[src/rtl/mnist_pkg.sv]
// Shared types and constants for the MNIST classifier decision stage.
// Imported by the score collector, the requantizer and the argmax block.
package mnist_pkg;

  localparam int unsigned NUM_CLASSES = 10;
  localparam int unsigned SCORE_W     = 8;
  localparam int unsigned DIGIT_W     = 4;

  typedef logic [SCORE_W-1:0] score_t;

  typedef enum logic [0:0] {
    COLLECT,
    DRAIN
  } collect_state_e;

endpackage

[src/rtl/score_requant.sv]
// Combinational requantizer: arithmetic right shift of a signed accumulator,
// then clamp into the unsigned 8-bit score range.
module score_requant
  import mnist_pkg::*;
#(
  parameter int unsigned IN_W  = 24,
  parameter int unsigned SHIFT = 8
) (
  input  logic signed [IN_W-1:0] acc,
  output score_t                 score
);

  logic signed [IN_W-1:0] shifted;

  always_comb begin
    shifted = acc >>> SHIFT;
    if (shifted[IN_W-1]) begin
      score = '0;
    end else if (|shifted[IN_W-2:SCORE_W]) begin
      score = '1;
    end else begin
      score = shifted[SCORE_W-1:0];
    end
  end

endmodule

[src/rtl/score_collector.sv]
// Collects one requantized score per beat into a class vector, commits it to
// the argmax block, and captures the returned digit after the argmax latency.
module score_collector
  import mnist_pkg::*;
#(
  parameter int unsigned IN_W       = 24,
  parameter int unsigned SHIFT      = 8,
  parameter int unsigned ARGMAX_LAT = 4
) (
  input  logic                   clk,
  input  logic                   rst,
  input  logic                   in_valid,
  output logic                   in_ready,
  input  logic signed [IN_W-1:0] in_data,
  input  logic                   in_last,
  output score_t                 score [0:NUM_CLASSES-1],
  output logic                   score_valid,
  input  logic [DIGIT_W-1:0]     digit,
  output logic [DIGIT_W-1:0]     result_digit,
  output logic                   result_valid,
  output logic                   frame_err
);

  localparam int unsigned IdxW = $clog2(NUM_CLASSES);
  localparam int unsigned CntW = $clog2(ARGMAX_LAT + 1);
  localparam logic [IdxW-1:0] LastIdx = IdxW'(NUM_CLASSES - 1);
  localparam logic [CntW-1:0] CntMax  = CntW'(ARGMAX_LAT);

  collect_state_e    state_q, state_d;
  logic [IdxW-1:0]   idx_q, idx_d;
  logic [CntW-1:0]   cnt_q, cnt_d;
  score_t            buf_q   [0:NUM_CLASSES-1];
  score_t            score_q [0:NUM_CLASSES-1];
  score_t            score_d [0:NUM_CLASSES-1];
  score_t            beat_score;
  logic              commit, err, capture;
  logic              score_valid_q, result_valid_q, frame_err_q;
  logic [DIGIT_W-1:0] result_q;

  score_requant #(
    .IN_W  (IN_W),
    .SHIFT (SHIFT)
  ) u_requant (
    .acc   (in_data),
    .score (beat_score)
  );

  always_comb begin
    state_d = state_q;
    idx_d   = idx_q;
    cnt_d   = cnt_q;
    commit  = 1'b0;
    err     = 1'b0;
    capture = 1'b0;
    case (state_q)
      COLLECT: begin
        if (in_valid) begin
          if (idx_q == LastIdx) begin
            idx_d = '0;
            if (in_last) begin
              commit  = 1'b1;
              cnt_d   = '0;
              state_d = DRAIN;
            end else begin
              err = 1'b1;
            end
          end else if (in_last) begin
            idx_d = '0;
            err   = 1'b1;
          end else begin
            idx_d = idx_q + 1'b1;
          end
        end
      end
      DRAIN: begin
        // digit reflects the committed scores once the counter reaches the latency
        if (cnt_q == CntMax) begin
          capture = 1'b1;
          state_d = COLLECT;
        end else begin
          cnt_d = cnt_q + 1'b1;
        end
      end
      default: state_d = COLLECT;
    endcase
  end

  // The final beat bypasses the buffer straight into the committed vector.
  always_comb begin
    for (int i = 0; i < NUM_CLASSES; i++) begin
      score_d[i] = commit ? buf_q[i] : score_q[i];
    end
    if (commit) begin
      score_d[LastIdx] = beat_score;
    end
  end

  always_ff @(posedge clk or posedge rst) begin
    if (rst) begin
      state_q        <= COLLECT;
      idx_q          <= '0;
      cnt_q          <= '0;
      score_valid_q  <= 1'b0;
      result_valid_q <= 1'b0;
      frame_err_q    <= 1'b0;
      result_q       <= '0;
      for (int i = 0; i < NUM_CLASSES; i++) begin
        buf_q[i]   <= '0;
        score_q[i] <= '0;
      end
    end else begin
      state_q        <= state_d;
      idx_q          <= idx_d;
      cnt_q          <= cnt_d;
      score_valid_q  <= commit;
      result_valid_q <= capture;
      frame_err_q    <= err;
      if (capture) begin
        result_q <= digit;
      end
      if (state_q == COLLECT && in_valid) begin
        buf_q[idx_q] <= beat_score;
      end
      for (int i = 0; i < NUM_CLASSES; i++) begin
        score_q[i] <= score_d[i];
      end
    end
  end

  assign in_ready     = (state_q == COLLECT);
  assign score        = score_q;
  assign score_valid  = score_valid_q;
  assign result_digit = result_q;
  assign result_valid = result_valid_q;
  assign frame_err    = frame_err_q;

endmodule

[config.mk]
export PLATFORM = ihp-sg13g2
export DESIGN_NAME = score_collector
export DESIGN_NICKNAME = d
export VERILOG_FILES = /design/src/rtl/mnist_pkg.sv /design/src/rtl/score_requant.sv /design/src/rtl/score_collector.sv
export SDC_FILE = /design/constraint.sdc
export NUM_CORES = 1
export LEC_CHECK = 0
export ABC_AREA = 1
export BUFFER_PORTS_ARGS = -buffer_cell sg13g2_buf_2
export CAP_MARGIN = 30
export CORE_ASPECT_RATIO = 0.5
export CORE_MARGIN = 20
export CORE_UTILIZATION = 40
export DETAILED_ROUTE_END_ITERATION = 8
export PLACE_DENSITY = 0.66
export SLEW_MARGIN = 30
export SYNTH_ARGS = -nofsm -noshare
export SYNTH_HDL_FRONTEND = slang
export SYNTH_SLANG_ARGS = --single-unit
[constraint.sdc]
create_clock -name clk -period 9.1 [get_ports clk]
set_clock_uncertainty 0.2 [all_clocks]
set_input_delay 0.455 -clock clk [delete_from_list [all_inputs] [get_ports clk]]
set_output_delay 0.455 -clock clk [all_outputs]
set_load 0.005 [all_outputs]
==> results of run 1 <==
==> synth_stat cells <==
cell / number / area [µm²]
a21oi_1: 81 / 735
nor2b_2: 1 / 12.7
xnor2_1: 2 / 29.0
buf_8: 16 / 377
o21ai_1: 2 / 18.1
nor3_1: 1 / 9.07
buf_1: 1 / 7.26
dfrbpq_1: 167 / 8180
inv_2: 2 / 14.5
buf_2: 12 / 109
mux2_1: 76 / 1380
nor2b_1: 1 / 9.07
nand3_1: 7 / 63.5
buf_4: 1 / 14.5
nor4_2: 1 / 21.8
nand4_1: 1 / 10.9
a21oi_2: 4 / 58.1
nor2_2: 9 / 98.0
inv_4: 1 / 10.9
inv_1: 13 / 70.8
nand2b_1: 8 / 72.6
a22oi_1: 1 / 10.8
nand2_1: 21 / 152
nor3_2: 4 / 65.3
nor2_1: 83 / 602
==> where the power goes <==
part / switching [W] / internal (W)
sequential: 0.0000614 / 0.00122
combinational: 0.000101 / 0.0000875
clock: 0.000237 / 0.000523
total: 0.000399 / 0.00183
==> critical path, stage by stage, from the launching register on <==
cell and delay [ps]:
dfrbpq_1 250, inv_2 80, nand2_1 150, nor2_2 120
nand3_1 220, buf_1 240, buf_1 210, buf_1 230
mux2_1 180
==> cell type report <==
type | instances | area (µm²) | share of cell area [%]
flip-flops and latches | 167 | 8180 | 55.8
repair buffers | 179 | 1500 | 10.2
multi-input cells | 303 | 3350 | 22.8
clock inverters | 7 | 38.1 | 0.260
clock buffers | 49 | 1500 | 10.3
inverters | 16 | 96.2 | 0.656
==> metrics by stage <==
step / power [W] / setup WS, ps / utilization [%] / cells
after CTS: 0.00224 / 7090 / 50.9 / 721
after global placement: 0.00147 / 6900 / 45.6 / 665
after detailed placement: 0.00148 / 6850 / 45.6 / 665
after floorplan: 0.00142 / 5400 / - / 516
after global routing: 0.00231 / 6970 / 50.9 / 721
final: 0.00223 / 7100 / 50.9 / 721
==> registers in the layout, summed over array words and instances (netlist names) <==
register / cells
cnt_q: 3
buf_q: 72
idx_q: 4
score_valid: 1
score: 80
state_q: 1
result_digit: 4
result_valid: 1
frame_err: 1
==> metal layers <==
layer   vias to the layer above  share of wire [%]
Metal5                        -                  0
Metal4                        0                1.2
Metal3                       29                 40
Metal2                     2017                 59
Metal1                     2286                  -
==> kinds of logic after synthesis <==
| kind of cell | share of synthesized area [%] |
|---|---|
| xor+xnor | 0.239 |
| flops | 67.4 |
| compound gates | 6.77 |
| buf+inv | 4.98 |
| mux | 11.4 |
| simple gates | 9.21 |
==> final timing paths <==
path,start,to,slack (ps),depth (start not counted)
setup / recovery,idx_q[1]$_DFFE_PP0P_,score[59]$_DFFE_PP0P_,7100,8
hold / removal,in_last,frame_err$_DFF_PP0_,70,2
setup reg to reg,idx_q[1]$_DFFE_PP0P_,score[59]$_DFFE_PP0P_,7100,8
hold reg to reg,buf_q[56]$_DFFE_PP0P_,buf_q[56]$_DFFE_PP0P_,100,2
max in group asynchronous,rst,buf_q[42]$_DFFE_PP0P_,7250,8
min in group asynchronous,rst,score[9]$_DFFE_PP0P_,130,2
==> impl_metrics.ini, run 1 <==
[run_status]
outcome = finished, violations left
failed_checks = fanout limit

[route]
routedWlPerCell_um = 30.1
wl_metal2_um = 12800
wl_um = 21700
via_count = 4332
metal3WireLength_um = 8590
ant_nets = 0
routed_via_density = 6.01
metal4_length_um = 257
detail_route.iter0.violations = 155
drc = 0
dr.pass1.iters = 4

[cts]
ctsResizeCount = 0
cts.sinks = 167
cts_tree = built
clock_latency_ps = 360
path_clk_slew_ps = 30
htreeDepth = 5
cts_setup_buffers = 0
clockBufferDepth = 3
cts_hold_buffers = 0
numCtsBuffers = 49
clockRootBuffer = buf_8

[synthesis]
synth_fp_nets = 548
yosysWarnings = 1
syn_avg_cell_area_um2 = 23.5
synthCells = 516
synth-seq-cells = 167
ys_seq_area_share_pct = 67.4
syn_area_um2 = 12100
ys_types = 25

[sta]
worst_pin_slew_ps = 458
finalHoldWorstSlack_ps = 66.8
rsz0062_at_grt = false
setup_viol = 0
fmax_ghz = 0.500
fin_setup_tns_ps = 0
min_period_ps = 2000
max_slew_margin_pct = 81.7
timing.final.crit_share_pct = 22.0
hold_viol = 0
drv_fanout = 1
slew_violations = 0

[grt]
use_metal2_pct = 16.9
grt_pass1_wl_um = 33600
grt_pass1_vias = 4648
grt_antenna_before_repair = 0
grt_remaining_overflow = 0
metal4_usage_pct = 0
grtUsageTotal_pct = 6.28
metal3_usage_pct = 9.16
top_usage_layer = Metal2
grt_max_degree = 17

[final_layout]
syn2layout_area_growth_pct = 20.9
n_antenna_cell = 0
fillers = 1528
num-nets-final = 748
layout_commonest_cell = dfrbpq_1
final_cell_mix = 167 x dfrbpq_1, 111 x buf_2, 83 x nor2_1, 81 x a21oi_1, 76 x mux2_1
drive_above_1_share_pct = 25.2
finalInstanceArea_um2 = 14700

[critical_path]
worstPathMaxFanout = 8
endpoint_kind = register
critPathLaunchType = register
path_class = reg -> reg
cp.arrival_ps = 2040
worstPathRequired_ps = 9140

[place]
io_buffers = 111
gp_congestion = 0.463
place_area_um2 = 13100
dp_hpwl_um = 16100

[floorplan]
die_area_um2 = 46700
chipWidth_um = 286
rows = 31
taps = 0
io_pins = 120
core-area_um2 = 28800
start_util_pct = 42.1
die_height_um = 163

[min_path]
hp-class = in -> reg

[power_and_ir_drop]
ir_drop_v = 0.000920
leakage_nw = 999
powerDensity_nw_per_um2 = 152

[run]
drv_cap = 0
Power figures use the tool's default switching activity.
==> inputs of run 2 (changes only) <==
--- a/config.mk
+++ b/config.mk
@@ -12,7 +12,7 @@
 export CORE_MARGIN = 20
 export CORE_UTILIZATION = 40
 export DETAILED_ROUTE_END_ITERATION = 8
-export PLACE_DENSITY = 0.66
+export PLACE_DENSITY = 0.68
 export SLEW_MARGIN = 30
 export SYNTH_ARGS = -nofsm -noshare
 export SYNTH_HDL_FRONTEND = slang
==> constraint.sdc (replaced) <==
create_clock -name clk -period 1.8 [get_ports clk]
set_clock_uncertainty 0.2 [all_clocks]
set_input_delay 0.09 -clock clk [delete_from_list [all_inputs] [get_ports clk]]
set_output_delay 0.09 -clock clk [all_outputs]
set_load 0.005 [all_outputs]
==> impl_metrics.ini, run 2 (synthesis results as in run 1) <==
[final_layout]
drive_above_1_share_pct = 26.4
multiInputGateArea_um2 = 3350
layout_commonest_cell = dfrbpq_1
fillers = 1517
final_cell_mix = 167 x dfrbpq_1, 125 x buf_2, 83 x nor2_1, 81 x a21oi_1, 76 x mux2_1
syn2layout_area_growth_pct = 24.4
largest_reg_flops = 80
num-nets-final = 776
n_antenna_cell = 0
register_area_um2 = 8180

[route]
ant_nets = 0
via_count = 4464
detail_route.iter0.violations = 172
routed_via_density = 5.96
dr.pass1.iters = 4
drc = 0
routedWlPerCell_um = 30.3
wl_um = 22700

[floorplan]
chipWidth_um = 286
core-area_um2 = 28800
taps = 0
die_area_um2 = 46700
die_height_um = 163
io_pins = 120
start_util_pct = 42.1
rows = 31

[cts]
clock_latency_ps = 370
numCtsBuffers = 49
clockRootBuffer = buf_8
cts_setup_buffers = 0
ctsResizeCount = 0
htreeDepth = 5
clockBufferDepth = 3
cts.sinks = 167
cts_hold_buffers = 20
cts_tree = built
path_clk_slew_ps = 30

[grt]
metal4_usage_pct = 0
grt_remaining_overflow = 0
grtUsageTotal_pct = 6.51
top_usage_layer = Metal2
grt_pass1_vias = 4690
grt_antenna_before_repair = 0
grt_pass1_wl_um = 34500
metal3_usage_pct = 9.23
use_metal2_pct = 17.8
grt_max_degree = 17

[critical_path]
endpoint_kind = register
slowest_stage = nand3_1
critPathLaunchType = register
worstPathRequired_ps = 1840
cp_cell_sequence = nor2b_2 > nand3_1 > nor3_2 > buf_1 > nor2_1 > a21oi_1
cp.arrival_ps = 1610
critPathMaxStageDelay_ps = 270
path_class = reg -> reg
worstPathMaxFanout = 8

[run]
drv_cap = 0

[power_and_ir_drop]
swShare_pct = 18.2
internal-power_w = 0.00931
p_switching_w = 0.00206
leakage_nw = 978
power.share.sequential_pct = 57.2
clockPowerShare_pct = 33.9
p_comb_share_pct = 9.0
powerDensity_nw_per_um2 = 754
ir_drop_v = 0.00827

[run_status]
outcome = finished, violations left
failed_checks = fanout limit

[sta]
slew_violations = 0
finalHoldWorstSlack_ps = 12.1
drv_fanout = 1
setup_viol = 0
hold_viol = 0
fin_setup_tns_ps = 0
rsz0062_at_grt = false
max_slew_margin_pct = 81.2
fmax_ghz = 0.635
min_period_ps = 1570
timing.final.crit_share_pct = 87.5
worst_pin_slew_ps = 472

[min_path]
hp-class = in -> reg

[place]
gp_congestion = 0.463
dp_hpwl_um = 16600
io_buffers = 111
[run 2: changes by cell type in the layout (fill, tap and decap cells not counted), sizes merged]
cell,change
buf,+8
dlygate4sd3,+20
[run 2: layer usage]
layer | wire length, µm | share of wire, %
Metal2 | 13600 | 60
Metal3 | 8800 | 39
Metal4 | 292 | 1.3
Metal5 | 0 | 0
[run 2: cell type report]
class | count | share of cell area [%]
clock inverter | 7 | 0.252
inverter | 16 | 0.673
sequential | 167 | 54.2
multi-input combinational | 303 | 22.2
timing repair buffer | 207 | 12.7
clock buffer | 49 | 9.97
[run 2: worst paths after layout]
path,slack [ps],from,cells after the start,end
worst max-delay path,230,state_q$_DFF_PP0_,6,buf_q[78]$_DFFE_PP0P_
worst min-delay path,10,in_data[23],5,buf_q[40]$_DFFE_PP0P_
worst max register to register,230,state_q$_DFF_PP0_,6,buf_q[78]$_DFFE_PP0P_
worst min register to register,100,buf_q[66]$_DFFE_PP0P_,2,buf_q[66]$_DFFE_PP0P_
max in group asynchronous,690,rst,6,buf_q[24]$_DFFE_PP0P_
min in group asynchronous,130,rst,3,idx_q[3]$_DFFE_PP0P_
[run 2: critical path: cells and delay by family, from the launching register on]
family | cells | cell delay, ps
AO/OA/AOI/OAI | 1 | 60
buffers and inverters | 1 | 190
flip-flops | 1 | 230
AND/OR/NAND/NOR | 4 | 760
[run 2: metrics by stage]
| step | total power, W | instances | setup slack [ps] | utilization (%) | instance area, µm² |
|---|---|---|---|---|---|
| floorplan | 0.00713 | 516 | 534 | - | 12100 |
| global placement | 0.00747 | 673 | 305 | 45.9 | 13200 |
| detailed placement | 0.00753 | 673 | 252 | 45.9 | 13200 |
| CTS | 0.0114 | 749 | 242 | 52.4 | 15100 |
| global route | 0.0117 | 749 | 124 | 52.4 | 15100 |
| finish | 0.0114 | 749 | 225 | 52.4 | 15100 |
[run 2: power by group through the flow]
stage / registers, W / clock network (W) / logic [W]
after floorplan: 0.00643 / 0 / 0.000701
after global placement: 0.00653 / 0 / 0.000938
after detailed placement: 0.00655 / 0 / 0.000977
after CTS: 0.00651 / 0.00386 / 0.00103
after global routing: 0.00656 / 0.00403 / 0.00115
final: 0.00650 / 0.00385 / 0.00102
==> inputs of run 3 (changes only) <==
--- a/config.mk
+++ b/config.mk
@@ -12,7 +12,9 @@
 export CORE_MARGIN = 20
 export CORE_UTILIZATION = 40
 export DETAILED_ROUTE_END_ITERATION = 8
+export GPL_ROUTABILITY_DRIVEN = 0
 export PLACE_DENSITY = 0.68
+export RECOVER_POWER = 100
 export SLEW_MARGIN = 30
 export SYNTH_ARGS = -nofsm -noshare
 export SYNTH_HDL_FRONTEND = slang
==> impl_metrics.ini, run 3 (synthesis results as in run 1) <==
[grt]
grt_antenna_before_repair = 0
grt_pass1_vias = 4690
grt_pass1_wl_um = 34500
grt_max_degree = 17
grt_remaining_overflow = 0
grtUsageTotal_pct = 6.51

[cts]
clockBufferDepth = 3
clockRootBuffer = buf_8
cts_setup_buffers = 0
cts.sinks = 167
cts_hold_buffers = 20
path_clk_slew_ps = 30
cts_tree = built
numCtsBuffers = 49
clock_latency_ps = 370
htreeDepth = 5
ctsResizeCount = 0

[sta]
finalHoldWorstSlack_ps = 12.9
timing.final.crit_share_pct = 88.8
max_slew_margin_pct = 81.2
worst_pin_slew_ps = 471
min_period_ps = 1600
fin_setup_tns_ps = 0
setup_viol = 0
rsz0062_at_grt = false
slew_violations = 0
hold_viol = 0
drv_fanout = 1
fmax_ghz = 0.626

[route]
dr.pass1.iters = 4
drc = 0
routed_via_density = 5.95
detail_route.iter0.violations = 184
via_count = 4457
ant_nets = 0
wl_um = 22600
routedWlPerCell_um = 30.2

[final_layout]
n_antenna_cell = 0
register_area_um2 = 8180
largest_reg_flops = 80
layout_commonest_cell = dfrbpq_1
num-nets-final = 776
fin_util_pct = 51.7
drive_above_1_share_pct = 12.7
fillers = 1570
finalInstanceArea_um2 = 14900
final_cell_mix = 167 x dfrbpq_1, 155 x buf_1, 90 x nor2_1, 81 x a21oi_1, 76 x mux2_1
multiInputGateArea_um2 = 3310
syn2layout_area_growth_pct = 22.7

[floorplan]
core-area_um2 = 28800
start_util_pct = 42.1
die_height_um = 163
rows = 31
die_area_um2 = 46700
taps = 0
io_pins = 120
chipWidth_um = 286

[power_and_ir_drop]
swShare_pct = 18.1
ir_drop_v = 0.00815
powerDensity_nw_per_um2 = 760
p_switching_w = 0.00205
internal-power_w = 0.00926
leakage_nw = 975
p_comb_share_pct = 8.6
clockPowerShare_pct = 34.0
power.share.sequential_pct = 57.4

[critical_path]
slowest_stage = dfrbpq_1
worstPathMaxFanout = 8
cp_cell_sequence = inv_1 > nand2_1 > nor2_1 > nand3_1 > buf_2 > buf_4 > buf_1 > mux2_1
path_class = reg -> reg
critPathMaxStageDelay_ps = 190
worstPathRequired_ps = 1850
endpoint_kind = register
critPathLaunchType = register
rrSetupSlack_ps = 200
cp.arrival_ps = 1650

[place]
dp_hpwl_um = 16600
place_area_um2 = 13200
io_buffers = 111

[run_status]
failed_checks = fanout limit
outcome = finished, violations left

[min_path]
hp-class = in -> reg

[run]
drv_cap = 0
==> run 3: cell count changes in the layout (fill, tap and decap cells not counted), moves of 7 or more <==
cell    delta
nor2_1     +7
buf_2     -94
buf_1     +94
nor2_2     -7
==> run 3: per-layer routing <==
layer,up-vias,GRT usage [%],wire length (µm)
Metal3,38,9.23,8850
Metal5,-,0,0
Metal1,2342,-,-
Metal2,2077,17.8,13500
Metal4,0,0,194
==> run 3: path summary, 6_finish.rpt <==
check / cells after the start / endpoint / start
hold reg to reg: 2 / buf_q[66]$_DFFE_PP0P_ / buf_q[66]$_DFFE_PP0P_
hold / removal: 5 / buf_q[40]$_DFFE_PP0P_ / in_data[23]
setup reg to reg: 8 / score[52]$_DFFE_PP0P_ / idx_q[2]$_DFFE_PP0P_
setup / recovery: 8 / score[52]$_DFFE_PP0P_ / idx_q[2]$_DFFE_PP0P_
min in group asynchronous: 3 / idx_q[3]$_DFFE_PP0P_ / rst
max in group asynchronous: 6 / buf_q[24]$_DFFE_PP0P_ / rst
==> run 3: power by group through the flow <==
stage	Sequential [W]	Clock (W)	Combinational [W]
after floorplan	0.00643	0	0.000701
after global placement	0.00653	0	0.000938
after detailed placement	0.00655	0	0.000977
after CTS	0.00651	0.00386	0.00103
after global routing	0.00656	0.00403	0.00110
final	0.00649	0.00385	0.000970
==> run 3: area by class of cell <==
cell class,count,area share [%]
multi-input cells,303,22.3
inverters,16,0.646
clock inverters,7,0.256
clock buffers,49,10.1
flip-flops and latches,167,55.0
repair buffers,207,11.7
==> run 3: metrics by stage <==
| stage | cells | total power, W | worst slack [ps] |
|---|---|---|---|
| final | 749 | 0.0113 | 202 |
| after global routing | 749 | 0.0117 | 82.3 |
| after CTS | 749 | 0.0114 | 242 |
| after detailed placement | 673 | 0.00753 | 252 |
| after global placement | 673 | 0.00747 | 305 |
| after floorplan | 516 | 0.00713 | 534 |
==> run 3: worst max-delay path: cells and delay by family (launching register included) <==
| kind | cells | cell delay (ps) |
|---|---|---|
| buffers and inverters | 4 | 560 |
| and+or+nand+nor | 3 | 370 |
| DFF | 1 | 190 |
| muxes | 1 | 170 |
